<file path="src/rtl/lfsr_pkg.sv">
// Purpose: shared types, default tap mask and single-step LFSR function for the keystream block.
// Latency: n/a (types and a pure combinational function).
// Backpressure: n/a.
package lfsr_pkg;

    typedef enum logic {
        ST_IDLE = 1'b0,
        ST_RUN  = 1'b1
    } state_t;

    // Widest state the step function handles; states are right-aligned in this width.
    localparam int MAX_W = 64;

    // Taps {26,8,7,1}; mask bit t (numbered 1..26) selects q[t].
    localparam logic [26:1] DEFAULT_TAPS = 26'h20000C1;

    typedef struct packed {
        logic [MAX_W-1:0] q_next;
        logic             out_bit;
    } step_t;

    // One Fibonacci step. The state is right-aligned: st[width-k] holds q[k],
    // so q[width] (the output bit) sits at st[0] and q[1] at st[width-1].
    // The tap mask is right-aligned too: taps[t-1] selects q[t].
    function automatic step_t lfsr_step(input logic [MAX_W-1:0] st,
                                        input logic [MAX_W-1:0] taps,
                                        input int               width);
        step_t r;
        logic  fb;
        fb = 1'b0;
        for (int t = 1; t <= MAX_W; t++) begin
            if (t <= width && taps[t-1]) begin
                fb = fb ^ st[width-t];
            end
        end
        r.out_bit          = st[0];
        r.q_next           = st >> 1;
        r.q_next[width-1]  = fb;
        return r;
    endfunction

endpackage

</file>
<file path="src/rtl/lfsr_step_n.sv">
// Purpose: advance an LFSR state by OUT_W steps and collect the OUT_W output bits.
// Latency: purely combinational.
// Backpressure: none; the caller decides whether to register q_out.
// Ports: q_in (state [1:WIDTH]), q_out (state after OUT_W steps), word (bit i = output of step i+1).
module lfsr_step_n
    import lfsr_pkg::*;
#(
    parameter int                WIDTH = 26,
    parameter logic [WIDTH:1]    TAPS  = DEFAULT_TAPS,
    parameter int                OUT_W = 8
) (
    input  logic [1:WIDTH]   q_in,
    output logic [1:WIDTH]   q_out,
    output logic [OUT_W-1:0] word
);

    logic [MAX_W-1:0] st;
    step_t            stp;

    always_comb begin
        st   = MAX_W'(q_in);
        stp  = '0;
        word = '0;
        for (int i = 0; i < OUT_W; i++) begin
            stp     = lfsr_step(st, MAX_W'(TAPS), WIDTH);
            word[i] = stp.out_bit;
            st      = stp.q_next;
        end
        q_out = st[WIDTH-1:0];
    end

endmodule

</file>
<file path="src/rtl/lfsr_keystream.sv">
// Purpose: seeded Fibonacci LFSR keystream generator emitting OUT_W-bit beats, finite or free-running.
// Latency: out_data is combinational from q; a beat is offered the cycle after start.
// Backpressure: valid/ready; while out_valid && !out_ready both out_data and q hold.
// Ports: load/din seed the state in IDLE; start/len begin a run (len 0 = free-run); stop aborts;
//        out_data/out_valid/out_ready carry beats; q exposes the state; done/seed_err are 1-cycle pulses.
module lfsr_keystream
    import lfsr_pkg::*;
#(
    parameter int             WIDTH = 26,
    parameter logic [WIDTH:1] TAPS  = DEFAULT_TAPS,
    parameter int             OUT_W = 8,
    parameter int             LEN_W = 16
) (
    input  logic             clk,
    input  logic             rst_n,
    input  logic             load,
    input  logic [1:WIDTH]   din,
    input  logic             start,
    input  logic [LEN_W-1:0] len,
    input  logic             stop,
    output logic [OUT_W-1:0] out_data,
    output logic             out_valid,
    input  logic             out_ready,
    output logic [1:WIDTH]   q,
    output logic             done,
    output logic             seed_err
);

    state_t           state, state_nx;
    logic [LEN_W-1:0] cnt, cnt_nx;
    logic [1:WIDTH]   q_nx;
    logic [1:WIDTH]   q_adv;
    logic             accept;

    lfsr_step_n #(
        .WIDTH (WIDTH),
        .TAPS  (TAPS),
        .OUT_W (OUT_W)
    ) u_step (
        .q_in  (q),
        .q_out (q_adv),
        .word  (out_data)
    );

    // An all-zero state is a lock-up; never offer it as keystream.
    assign out_valid = (state == ST_RUN) && (q != '0);
    assign accept    = out_valid && out_ready;

    always_comb begin
        state_nx = state;
        q_nx     = q;
        cnt_nx   = cnt;
        done     = 1'b0;
        seed_err = 1'b0;
        if (rst_n) begin
            case (state)
                ST_IDLE: begin
                    if (load) begin
                        if (din != '0) q_nx = din;
                        else           seed_err = 1'b1;
                    end
                    if (start) begin
                        state_nx = ST_RUN;
                        cnt_nx   = len;
                    end
                end
                ST_RUN: begin
                    if (load) seed_err = 1'b1;
                    if (accept) begin
                        q_nx = q_adv;
                        // cnt == 0 marks free-run: no countdown, no done.
                        if (cnt != '0) begin
                            cnt_nx = cnt - 1'b1;
                            if (cnt == LEN_W'(1)) begin
                                done     = 1'b1;
                                state_nx = ST_IDLE;
                            end
                        end
                    end
                    // A beat accepted alongside stop still advances q above.
                    if (stop) state_nx = ST_IDLE;
                end
                default: state_nx = ST_IDLE;
            endcase
        end
    end

    always_ff @(posedge clk) begin
        if (!rst_n) begin
            state <= ST_IDLE;
            q     <= '0;
            cnt   <= '0;
        end else begin
            state <= state_nx;
            q     <= q_nx;
            cnt   <= cnt_nx;
        end
    end

endmodule

</file>
<file path="config.mk">
export PLATFORM = asap7
export DESIGN_NAME = lfsr_keystream
export DESIGN_NICKNAME = d
export VERILOG_FILES = /design/src/rtl/lfsr_pkg.sv /design/src/rtl/lfsr_step_n.sv /design/src/rtl/lfsr_keystream.sv
export SDC_FILE = /design/constraint.sdc
export NUM_CORES = 1
export LEC_CHECK = 0
export ABC_AREA = 1
export BUFFER_PORTS_ARGS = -buffer_cell BUFx2_ASAP7_75t_R
export CORE_MARGIN = 1
export CORE_UTILIZATION = 56
export CORNER = WC
export DETAILED_ROUTE_END_ITERATION = 16
export GPL_TIMING_DRIVEN = 1
export PLACE_DENSITY = 0.84
export SLEW_MARGIN = 10
export SYNTH_ARGS = -nofsm -noshare
export SYNTH_HDL_FRONTEND = slang
export SYNTH_SLANG_ARGS = --single-unit
</file>
<file path="constraint.sdc">
# times in ps, capacitances in fF
create_clock -name clk -period 530 [get_ports clk]
set_input_delay 159 -clock clk [delete_from_list [all_inputs] [get_ports clk]]
set_output_delay 159 -clock clk [all_outputs]
set_load 10 [all_outputs]
</file>
After elaboration in Yosys (flattened, before gate mapping)
Index checks and enable logic that the tools add are counted.
{"block": "totals", "out_inout_bits": 37, "word_cells": 66, "in_bits": 48, "ff_bits": 43}
{"block": "classes", "n_eq_ne": 6, "n_reduce_logical": 7, "addsub": 1, "bitwise": 25, "n_mux": 24}
{"op": "$mux W26", "count": 3}
{"op": "$pmux W26 S2", "count": 1}
{"op": "$reduce_bool A26 Y1", "count": 2}
{"op": "$mux W16", "count": 3}
{"op": "$pmux W16 S2", "count": 1}
{"op": "$xor A1 B1 Y1", "count": 24}
{"op": "$eq A16 B1 Y1 const B", "count": 1}
{"op": "$reduce_bool A16 Y1", "count": 1}
{"op": "$sub A16 B1 Y16 const B", "count": 1}
{"op": "$mux W1", "count": 14}
{"op": "$ne A2 B2 Y1 const B", "count": 3}
{"op": "$reduce_and A3 Y1", "count": 2}
{"op": "$ne A2 B1 Y1 const B", "count": 2}
{"op": "$pmux W1 S2", "count": 2}
{"op": "$logic_and A1 B1 Y1", "count": 2}
{"op": "$not A1 Y1", "count": 1}

Logic depth before layout (Yosys ltp)
Gate-level depths: netlist of run 1.
{"block": "logic_depth", "ltp_word": 26, "mapped_depth": 14, "depth_no_buf": 13}

Hierarchy
From an unflattened synthesis of run 1, not the netlist that was laid out.
{"block": "unflattened", "cells_unflattened": 531, "area_unflattened_um2": 60.215}
{"module": "lfsr_keystream", "area_each_um2": 50.432, "cells_per_inst": 438, "seq_area_each_um2": 12.539, "instances": 1}
{"module": "lfsr_step_n", "area_each_um2": 9.783, "cells_per_inst": 93, "seq_area_each_um2": 0.000, "instances": 1}

Least setup slack after synthesis of run 1
OpenSTA, ideal clock, no wires.
{"block": "synth_path", "kind": "register to output", "startpoint": "register q[25] (netlist name)", "endpoint": "output port done", "path_slack_ps": -75.0, "required_time_ps": 371.0, "arrival_time_ps": 446.0, "path_buffers": 0, "stages_incl_launch_ff": 7, "cell_sequence": "DFFHQNx1 -> AND4x1 -> AND5x1 -> AOI21x1 -> NAND2x2 -> OR3x1 -> NOR2x1"}
{"block": "synth_via", "elab_chain_cells": 6}
{"element": "start: declaration", "line": "lfsr_keystream.sv:24", "rtl": "output logic [1:WIDTH] q,"}
{"element": "start signal: assignment", "line": "lfsr_keystream.sv:95", "rtl": "q <= q_nx;"}
{"element": "$reduce_bool A26 Y1", "line": "lfsr_keystream.sv:46", "rtl": "assign out_valid = (state == ST_RUN) && (q != '0);"}
{"element": "$logic_and A1 B1 Y1", "line": "lfsr_keystream.sv:46"}
{"element": "via out_valid", "line": "lfsr_keystream.sv:22", "rtl": "output logic out_valid,"}
{"element": "$logic_and A1 B1 Y1", "line": "lfsr_keystream.sv:47", "rtl": "assign accept = out_valid && out_ready;"}
{"element": "$mux W1", "line": "lfsr_keystream.sv:69", "rtl": "if (accept) begin"}
{"element": "$mux W1", "line": "lfsr_keystream.sv:56", "rtl": "case (state)"}
{"element": "$mux W1", "line": "lfsr_keystream.sv:55", "rtl": "if (rst_n) begin"}
{"element": "end: declaration", "line": "lfsr_keystream.sv:25", "rtl": "output logic done,"}
The timed path passes the listed nets, and every way through them passes these cells.

Final worst setup path of run 1
{"block": "layout_path", "startpoint": "register q[3] (netlist name)", "endpoint": "output port done"}
{"block": "layout_via", "elab_chain_cells": 6}
{"element": "$reduce_bool A26 Y1", "line": "lfsr_keystream.sv:46"}
{"element": "$logic_and A1 B1 Y1", "line": "lfsr_keystream.sv:46"}
{"element": "$logic_and A1 B1 Y1", "line": "lfsr_keystream.sv:47"}
{"element": "$mux W1", "line": "lfsr_keystream.sv:69"}
{"element": "$mux W1", "line": "lfsr_keystream.sv:56"}
{"element": "$mux W1", "line": "lfsr_keystream.sv:55"}
No other way between the ends.

==> results.cfg, run 1 <==
[timing]
finalWorstSetupSlack_ps = -87.4
max_freq_mhz = 1620
finalClockSkew_ps = 9.13
tightest_slew_ps = 192
period_minus_slack_ps = 617
setup-violations-final = 3
relSlewSlack_pct = 39.9
post-route-period-util_pct = 116
drv_slew = 0
rsz0062_at_grt = yes
holdWs_ps = 95.9
hold_viol_final = 0

[power]
leakage_nw = 773
ir_worst_vdd_mv = 1.64
power_w = 0.000308
powerDensity_nw_per_um2 = 4740

[yosys]
syn_nets = 475
netlist_area_um2 = 49.9
synth.most_common_cell = AOI21x1
synthCells = 427
synth.area.top_cells = DFFHQNx1 25%, AOI21x1 13%, OA21x2 8.0%
synth_top_area_share_pct = 25.1
yosys_warnings = 1
synth_xor_area_share_pct = 7.16
synth_top_cell_by_area = DFFHQNx1
synth_comb_area_leader = compound AO/OA/AOI/OAI gates
ys_seq_area_share_pct = 25.1
synthTopCellsByCount = 54 x AOI21x1, 53 x INVx1, 43 x DFFHQNx1
syn_area_per_cell_um2 = 0.117
synth-compound-area-share_pct = 35.0
synth-simple-area-share_pct = 21.5
ys_types = 37
synth_fa_ha_area_share_pct = 0
synthFlopType = DFFHQNx1
ys_ff_latch = 43
async_reset_ff_share_pct = 0

[layout]
antennaDiodeCount = 0
syn2layout_area_growth_pct = 30.1
final_core_util_pct = 75.3
multiInputGateArea_um2 = 32.1
drive_gt1_share_pct = 47.9
fillers = 404
seq_area_um2 = 12.6
nNetsFinal = 636
layoutNonFillerInstCount = 657

[placed_design]
place.gp.congestion = 0.558
place_ws_ps = -84.2
dp_hpwl_um = 905
dp.cells = 631
io_buffers = 84

[clock_network]
cts_buffers = 5
clk_path_buf_depth = 2
clk_latency_ps = 85
cts_tree = built
htreeDepth = 2
cts_sinks = 43
path_clk_slew_ps = 68
ctsHoldBuffers = 0
clockRootBuffer = BUFx2

[outcome]
status = finished with violations
violations = negative setup slack

[setup_path]
max_stage_delay_ps = 97
reg2reg_from = q[6]
slowest_stage = DFFHQNx1
path_class = reg2out
crit_path_end_kind = primary output
rrSetupSlack_ps = 4
arrival_ps = 458
crit_path_max_fanout = 2
cp.required_ps = 371
r2r_cells = 13
cp_cell_sequence = AND4x1, AND5x1, AOI21x1, NAND2x2, OR3x1, NOR2x2, BUFx6f
crit_path_start_kind = flip-flop
reg2reg_to = q[1]

[routing]
drt_iter0_markers = 70
wl_m3_um = 579
wl_m2_um = 389
dr.pass1.iters = 4
drt-wirelength-per-cell_um = 1.76
drt-total-wl_um = 1160
vias = 4311
vias_per_cell = 6.56
drc = 0
ant_nets = 0
route.m4.wl_um = 138

[worst_hold_path]
min_to = cnt[12]
min_path_cells = 3
hold_path.class = in2reg
hold_path.startpoint = len[12]

[floorplanning]
ioPinCount = 85
coreArea_um2 = 86.3
start_util_pct = 57.9
die_h_um = 11.4
rows = 34
die_w_um = 11.4
die_area_um2 = 131

[grt]
grt_pass1_vias = 4079
grt_pass1_wl_um = 1830
grt-ovfl-total = 0
gr-usage-all-layers_pct = 10.5
grt_max_degree = 61

[job]
cap_violations = 0
-- metrics by stage --
step | setup TNS [ps] | area, um2
after detailed placement | -673 | 61.6
after CTS | -167 | 63.4
after global routing | -264 | 65.0
final | -202 | 65.0
after floorplan | -108 | 50.1
after global placement | -449 | 61.6
-- critical path, delay by kind of cell, from the launching register on --
| family | cells | cell delay (ps) |
|---|---|---|
| AND/OR/NAND/NOR | 5 | 206 |
| buffers and inverters | 1 | 36 |
| flip-flops | 1 | 97 |
| AO/OA/AOI/OAI | 1 | 32 |
-- kinds of logic (layout without fill, tap and decap cells) --
kind of cell    after synthesis  in the layout
flops                        43             43
xor+xnor                     22             22
buf+inv                      90            252
simple gates                110            110
compound gates              162            162
-- what timing repair did --
item / in CTS / in global routing
endpoints found under the setup margin: 4 / 9
resized for setup: 19 / 18
hold endpoints to repair: 0 / 0
setup buffers: 5 / 15
pin swaps: 12 / 24
-- final cells by class --
| class | instances | area share [%] |
|---|---|---|
| Multi-Input combinational cell | 294 | 49.4 |
| Timing Repair Buffer | 185 | 22.9 |
| Sequential cell | 43 | 19.3 |
| Inverter | 59 | 4.22 |
| Tap cell | 68 | 3.05 |
| Clock buffer | 6 | 0.875 |
| Clock inverter | 2 | 0.269 |
-- routing by layer --
metal | track usage (%) | share of wire [%]
M7 | 0 | 0
M6 | 0 | 0
M5 | 3.42 | 4.3
M4 | 3.25 | 12
M3 | 21.7 | 50
M2 | 22.6 | 34
-- state kept, by name (all words and copies together), names as in the netlist --
signal,count
q,26
cnt,16
state,1
-- worst max-delay path by stage --
stage,to,cells past startpoint,start,slack (ps)
after floorplan,done,6,q[25],-55
after global placement,seed_err,8,din[7],-80
after detailed placement,seed_err,8,din[7],-84
after CTS,done,7,q[14],-78
after global routing,done,7,q[22],-101
final,done,7,q[3],-87
-- cells in the final DEF (no fill, tap or decap), types with 7 or more instances in the layout --
| cell | instances |
|---|---|
| BUFx3 | 14 |
| AND2x2 | 8 |
| NOR2x1 | 21 |
| XOR2x2 | 18 |
| OA21x2 | 39 |
| AOI21x1 | 54 |
| AO21x1 | 33 |
| BUFx2 | 165 |
| AND4x1 | 7 |
| DFFHQNx1 | 42 |
| INVx1 | 52 |
| NAND2x1 | 39 |
| OAI21x1 | 30 |
-- power breakdown --
| part | internal, W | leakage [nW] | switching, W |
|---|---|---|---|
| Sequential | 0.0000860 | 122 | 0.00000473 |
| Clock | 0.0000156 | 11.8 | 0.0000266 |
| Combinational | 0.0000734 | 639 | 0.000101 |
| Total | 0.000175 | 773 | 0.000132 |
Note: power is estimated with default switching activity, not from simulation.
==> run 2, diff against run 1 <==
--- a/config.mk
+++ b/config.mk
@@ -7,13 +7,16 @@
 export LEC_CHECK = 0
 export ABC_AREA = 1
 export BUFFER_PORTS_ARGS = -buffer_cell BUFx2_ASAP7_75t_R
+export CORE_ASPECT_RATIO = 1.4
 export CORE_MARGIN = 1
-export CORE_UTILIZATION = 56
+export CORE_UTILIZATION = 58
 export CORNER = WC
 export DETAILED_ROUTE_END_ITERATION = 16
 export GPL_TIMING_DRIVEN = 1
-export PLACE_DENSITY = 0.84
+export PLACE_DENSITY = 0.85
 export SLEW_MARGIN = 10
 export SYNTH_ARGS = -nofsm -noshare
 export SYNTH_HDL_FRONTEND = slang
+export SYNTH_HIERARCHICAL = 1
+export SYNTH_MINIMUM_KEEP_SIZE = 0
 export SYNTH_SLANG_ARGS = --single-unit
==> results.cfg, run 2 <==
[clock_network]
cts_sinks = 43
path_clk_slew_ps = 39
htreeDepth = 2
clk_latency_ps = 85
cts_buffers = 5
cts_tree = built
clockRootBuffer = BUFx4
clk_path_buf_depth = 2

[power]
p_sw_share_pct = 42.5
seq_power_share_pct = 27.2
ir_worst_vdd_mv = 1.92
p_int_w = 0.000191
p_clk_share_pct = 17.9
powerDensity_nw_per_um2 = 4570
combPwrFrac_pct = 54.9
leakage_nw = 850
p_switching_w = 0.000142

[yosys]
syn_nets = 579
synth.area.top_cells = DFFHQNx1 21%, OAI21x1 12%, AOI21x1 9.9%
ys_types = 28
async_reset_ff_share_pct = 0
synth_top_cell_by_area = DFFHQNx1
ys_seq_area_share_pct = 20.8
ys_ff_latch = 43
synthFlopType = DFFHQNx1
synth.most_common_cell = INVx1
synthTopCellsByCount = 65 x INVx1, 60 x OAI21x1, 56 x NOR2x1
netlist_area_um2 = 60.2
synth_top_area_share_pct = 20.8
synthCells = 531
yosys_warnings = 33
syn_area_per_cell_um2 = 0.113

[timing]
hold_viol_final = 0
drv_slew = 0
tightest_slew_ps = 168
relSlewSlack_pct = 47.6
post-route-period-util_pct = 110
finalWorstSetupSlack_ps = -53.7
max_freq_mhz = 1710
rsz0062_at_grt = yes
period_minus_slack_ps = 584
holdWs_ps = 112
finalClockSkew_ps = 5.60
setup-violations-final = 6

[setup_path]
reg2reg_from = q[6]
slowest_stage = DFFHQNx1
path_delay_family = simple AND/OR/NAND/NOR gates
max_stage_delay_ps = 88
cp_cell_sequence = BUFx3, NAND2x2, NOR2x1, AND2x2, NAND2x1, OAI21x1, NOR2x1, AND3x2, BUFx6f
arrival_ps = 425
cpMostUsedCell = NOR2x1
crit_path_max_fanout = 2
path_class = reg2out
r2r_cells = 15
cp.depth = 9
cp.required_ps = 371
crit_path_end_kind = primary output
startpoint = q[1]
crit_path_start_kind = flip-flop
worst-path-buf-inv = 2

[floorplanning]
ioPinCount = 85
rows = 44
die_area_um2 = 149
die_w_um = 10.6
start_util_pct = 59.4
coreArea_um2 = 101
die_h_um = 14.1

[grt]
grt_pass1_wl_um = 2150
use_m2_pct = 21.1
use_m3_pct = 26.0
grt_max_degree = 49
gr-usage-all-layers_pct = 11.1
busiest_layer = M3
grt-ovfl-total = 0
grt_pass1_vias = 4744
grtUsagem4_pct = 2.76

[outcome]
status = finished with violations
violations = negative setup slack

[routing]
vias = 4720
drc = 0
drt_iter0_markers = 67
dr.pass1.iters = 4
drt-wirelength-per-cell_um = 1.81
vias_per_cell = 6.47
ant_nets = 0
drt-total-wl_um = 1320

[layout]
final_common_cell = BUFx2
largest_register_ffs = 26
nNetsFinal = 688
fillers = 507
antennaDiodeCount = 0
final_core_util_pct = 72.0
drive_gt1_share_pct = 40.2
syn2layout_area_growth_pct = 21.2
layout_common_cells = 122 x BUFx2, 60 x OAI21x1, 55 x NOR2x1, 54 x INVx1, 51 x AOI21x1
regMostFlops = q
design_area_um2 = 73.0
top_regs = q: 26 flops, cnt: 16 flops, state: 1 flops

[placed_design]
io_buffers = 84
place.gp.congestion = 0.570
dp_hpwl_um = 1040
placed_area_um2 = 69.7

[worst_hold_path]
hold_path.startpoint = cnt[0]
hold_path.class = reg2reg
min_path_cells = 3

[job]
cap_violations = 0
run 2: changes by cell type after synthesis, sizes merged, moves of 7 or more:
cell / change
OAI21: +30
BUF: +21
NAND3: +28
AND2: +28
AND3: -7
INV: +7
OA21: -35
NOR2: +42
run 2: cell type report:
| type | count | area (um2) | area share (%) |
|---|---|---|---|
| sequential | 43 | 12.6 | 17.2 |
| timing repair buffer | 154 | 12.5 | 17.1 |
| multi-input combinational | 370 | 41.1 | 56.3 |
| tap | 88 | 2.57 | 3.52 |
| clock buffer | 8 | 1.18 | 1.62 |
| inverter | 66 | 3.12 | 4.27 |
run 2: routing by layer:
layer,wire [um],share of wire (%)
M2,421,32
M3,729,55
M4,112,8.5
M5,59,4.5
M6,0,0
M7,0,0
run 2: worst register-to-register path, delay by kind of cell (launching register included):
family | cells | stage delay [ps]
flip-flops | 1 | 87
AND/OR/NAND/NOR | 1 | 19
AO/OA/AOI/OAI | 9 | 260
buffers and inverters | 3 | 91
XOR/XNOR | 2 | 87
run 2: through the flow:
stage | TNS [ps] | std cells | setup slack [ps] | power (W)
2_1_floorplan | -166 | 531 | -52.6 | 0.000239
3_3_place_gp | -44.1 | 709 | -36.0 | 0.000265
3_5_place_dp | -57.5 | 709 | -37.6 | 0.000269
4_1_cts | -145 | 727 | -48.8 | 0.000330
5_1_grt | -270 | 729 | -68.7 | 0.000344
6_report | -161 | 729 | -53.7 | 0.000334
run 2: worst paths after layout:
kind	slack, ps	endpoint
min	112	cnt[0]
max reg2reg	-36	q[1]
min reg2reg	112	cnt[0]
max	-54	done
run 2: power by group through the flow:
stage	sequential (W)	combinational (W)	clock (W)
2_1_floorplan	0.0000936	0.000145	0
3_3_place_gp	0.0000937	0.000172	0
3_5_place_dp	0.0000939	0.000175	0
4_1_cts	0.0000907	0.000180	0.0000596
5_1_grt	0.0000912	0.000190	0.0000622
6_report	0.0000908	0.000183	0.0000596
run 2: logic make-up (layout without fill, tap and decap cells):
group	count (synthesis)	after routing	share of synthesized area, %
AND/OR/NAND/NOR	190	190	32.9
AO/OA/AOI/OAI	156	156	28.3
buffers and inverters	118	228	11.4
flip-flops	43	43	20.8
XOR/XNOR	24	24	6.51
run 2: timing repair:
item	CTS	global route
hold endpoints to repair	0	0
hold buffers	0	0
pin swaps	17	27
resized for setup	25	20
endpoints found under the setup margin	4	8
setup buffers	10	3
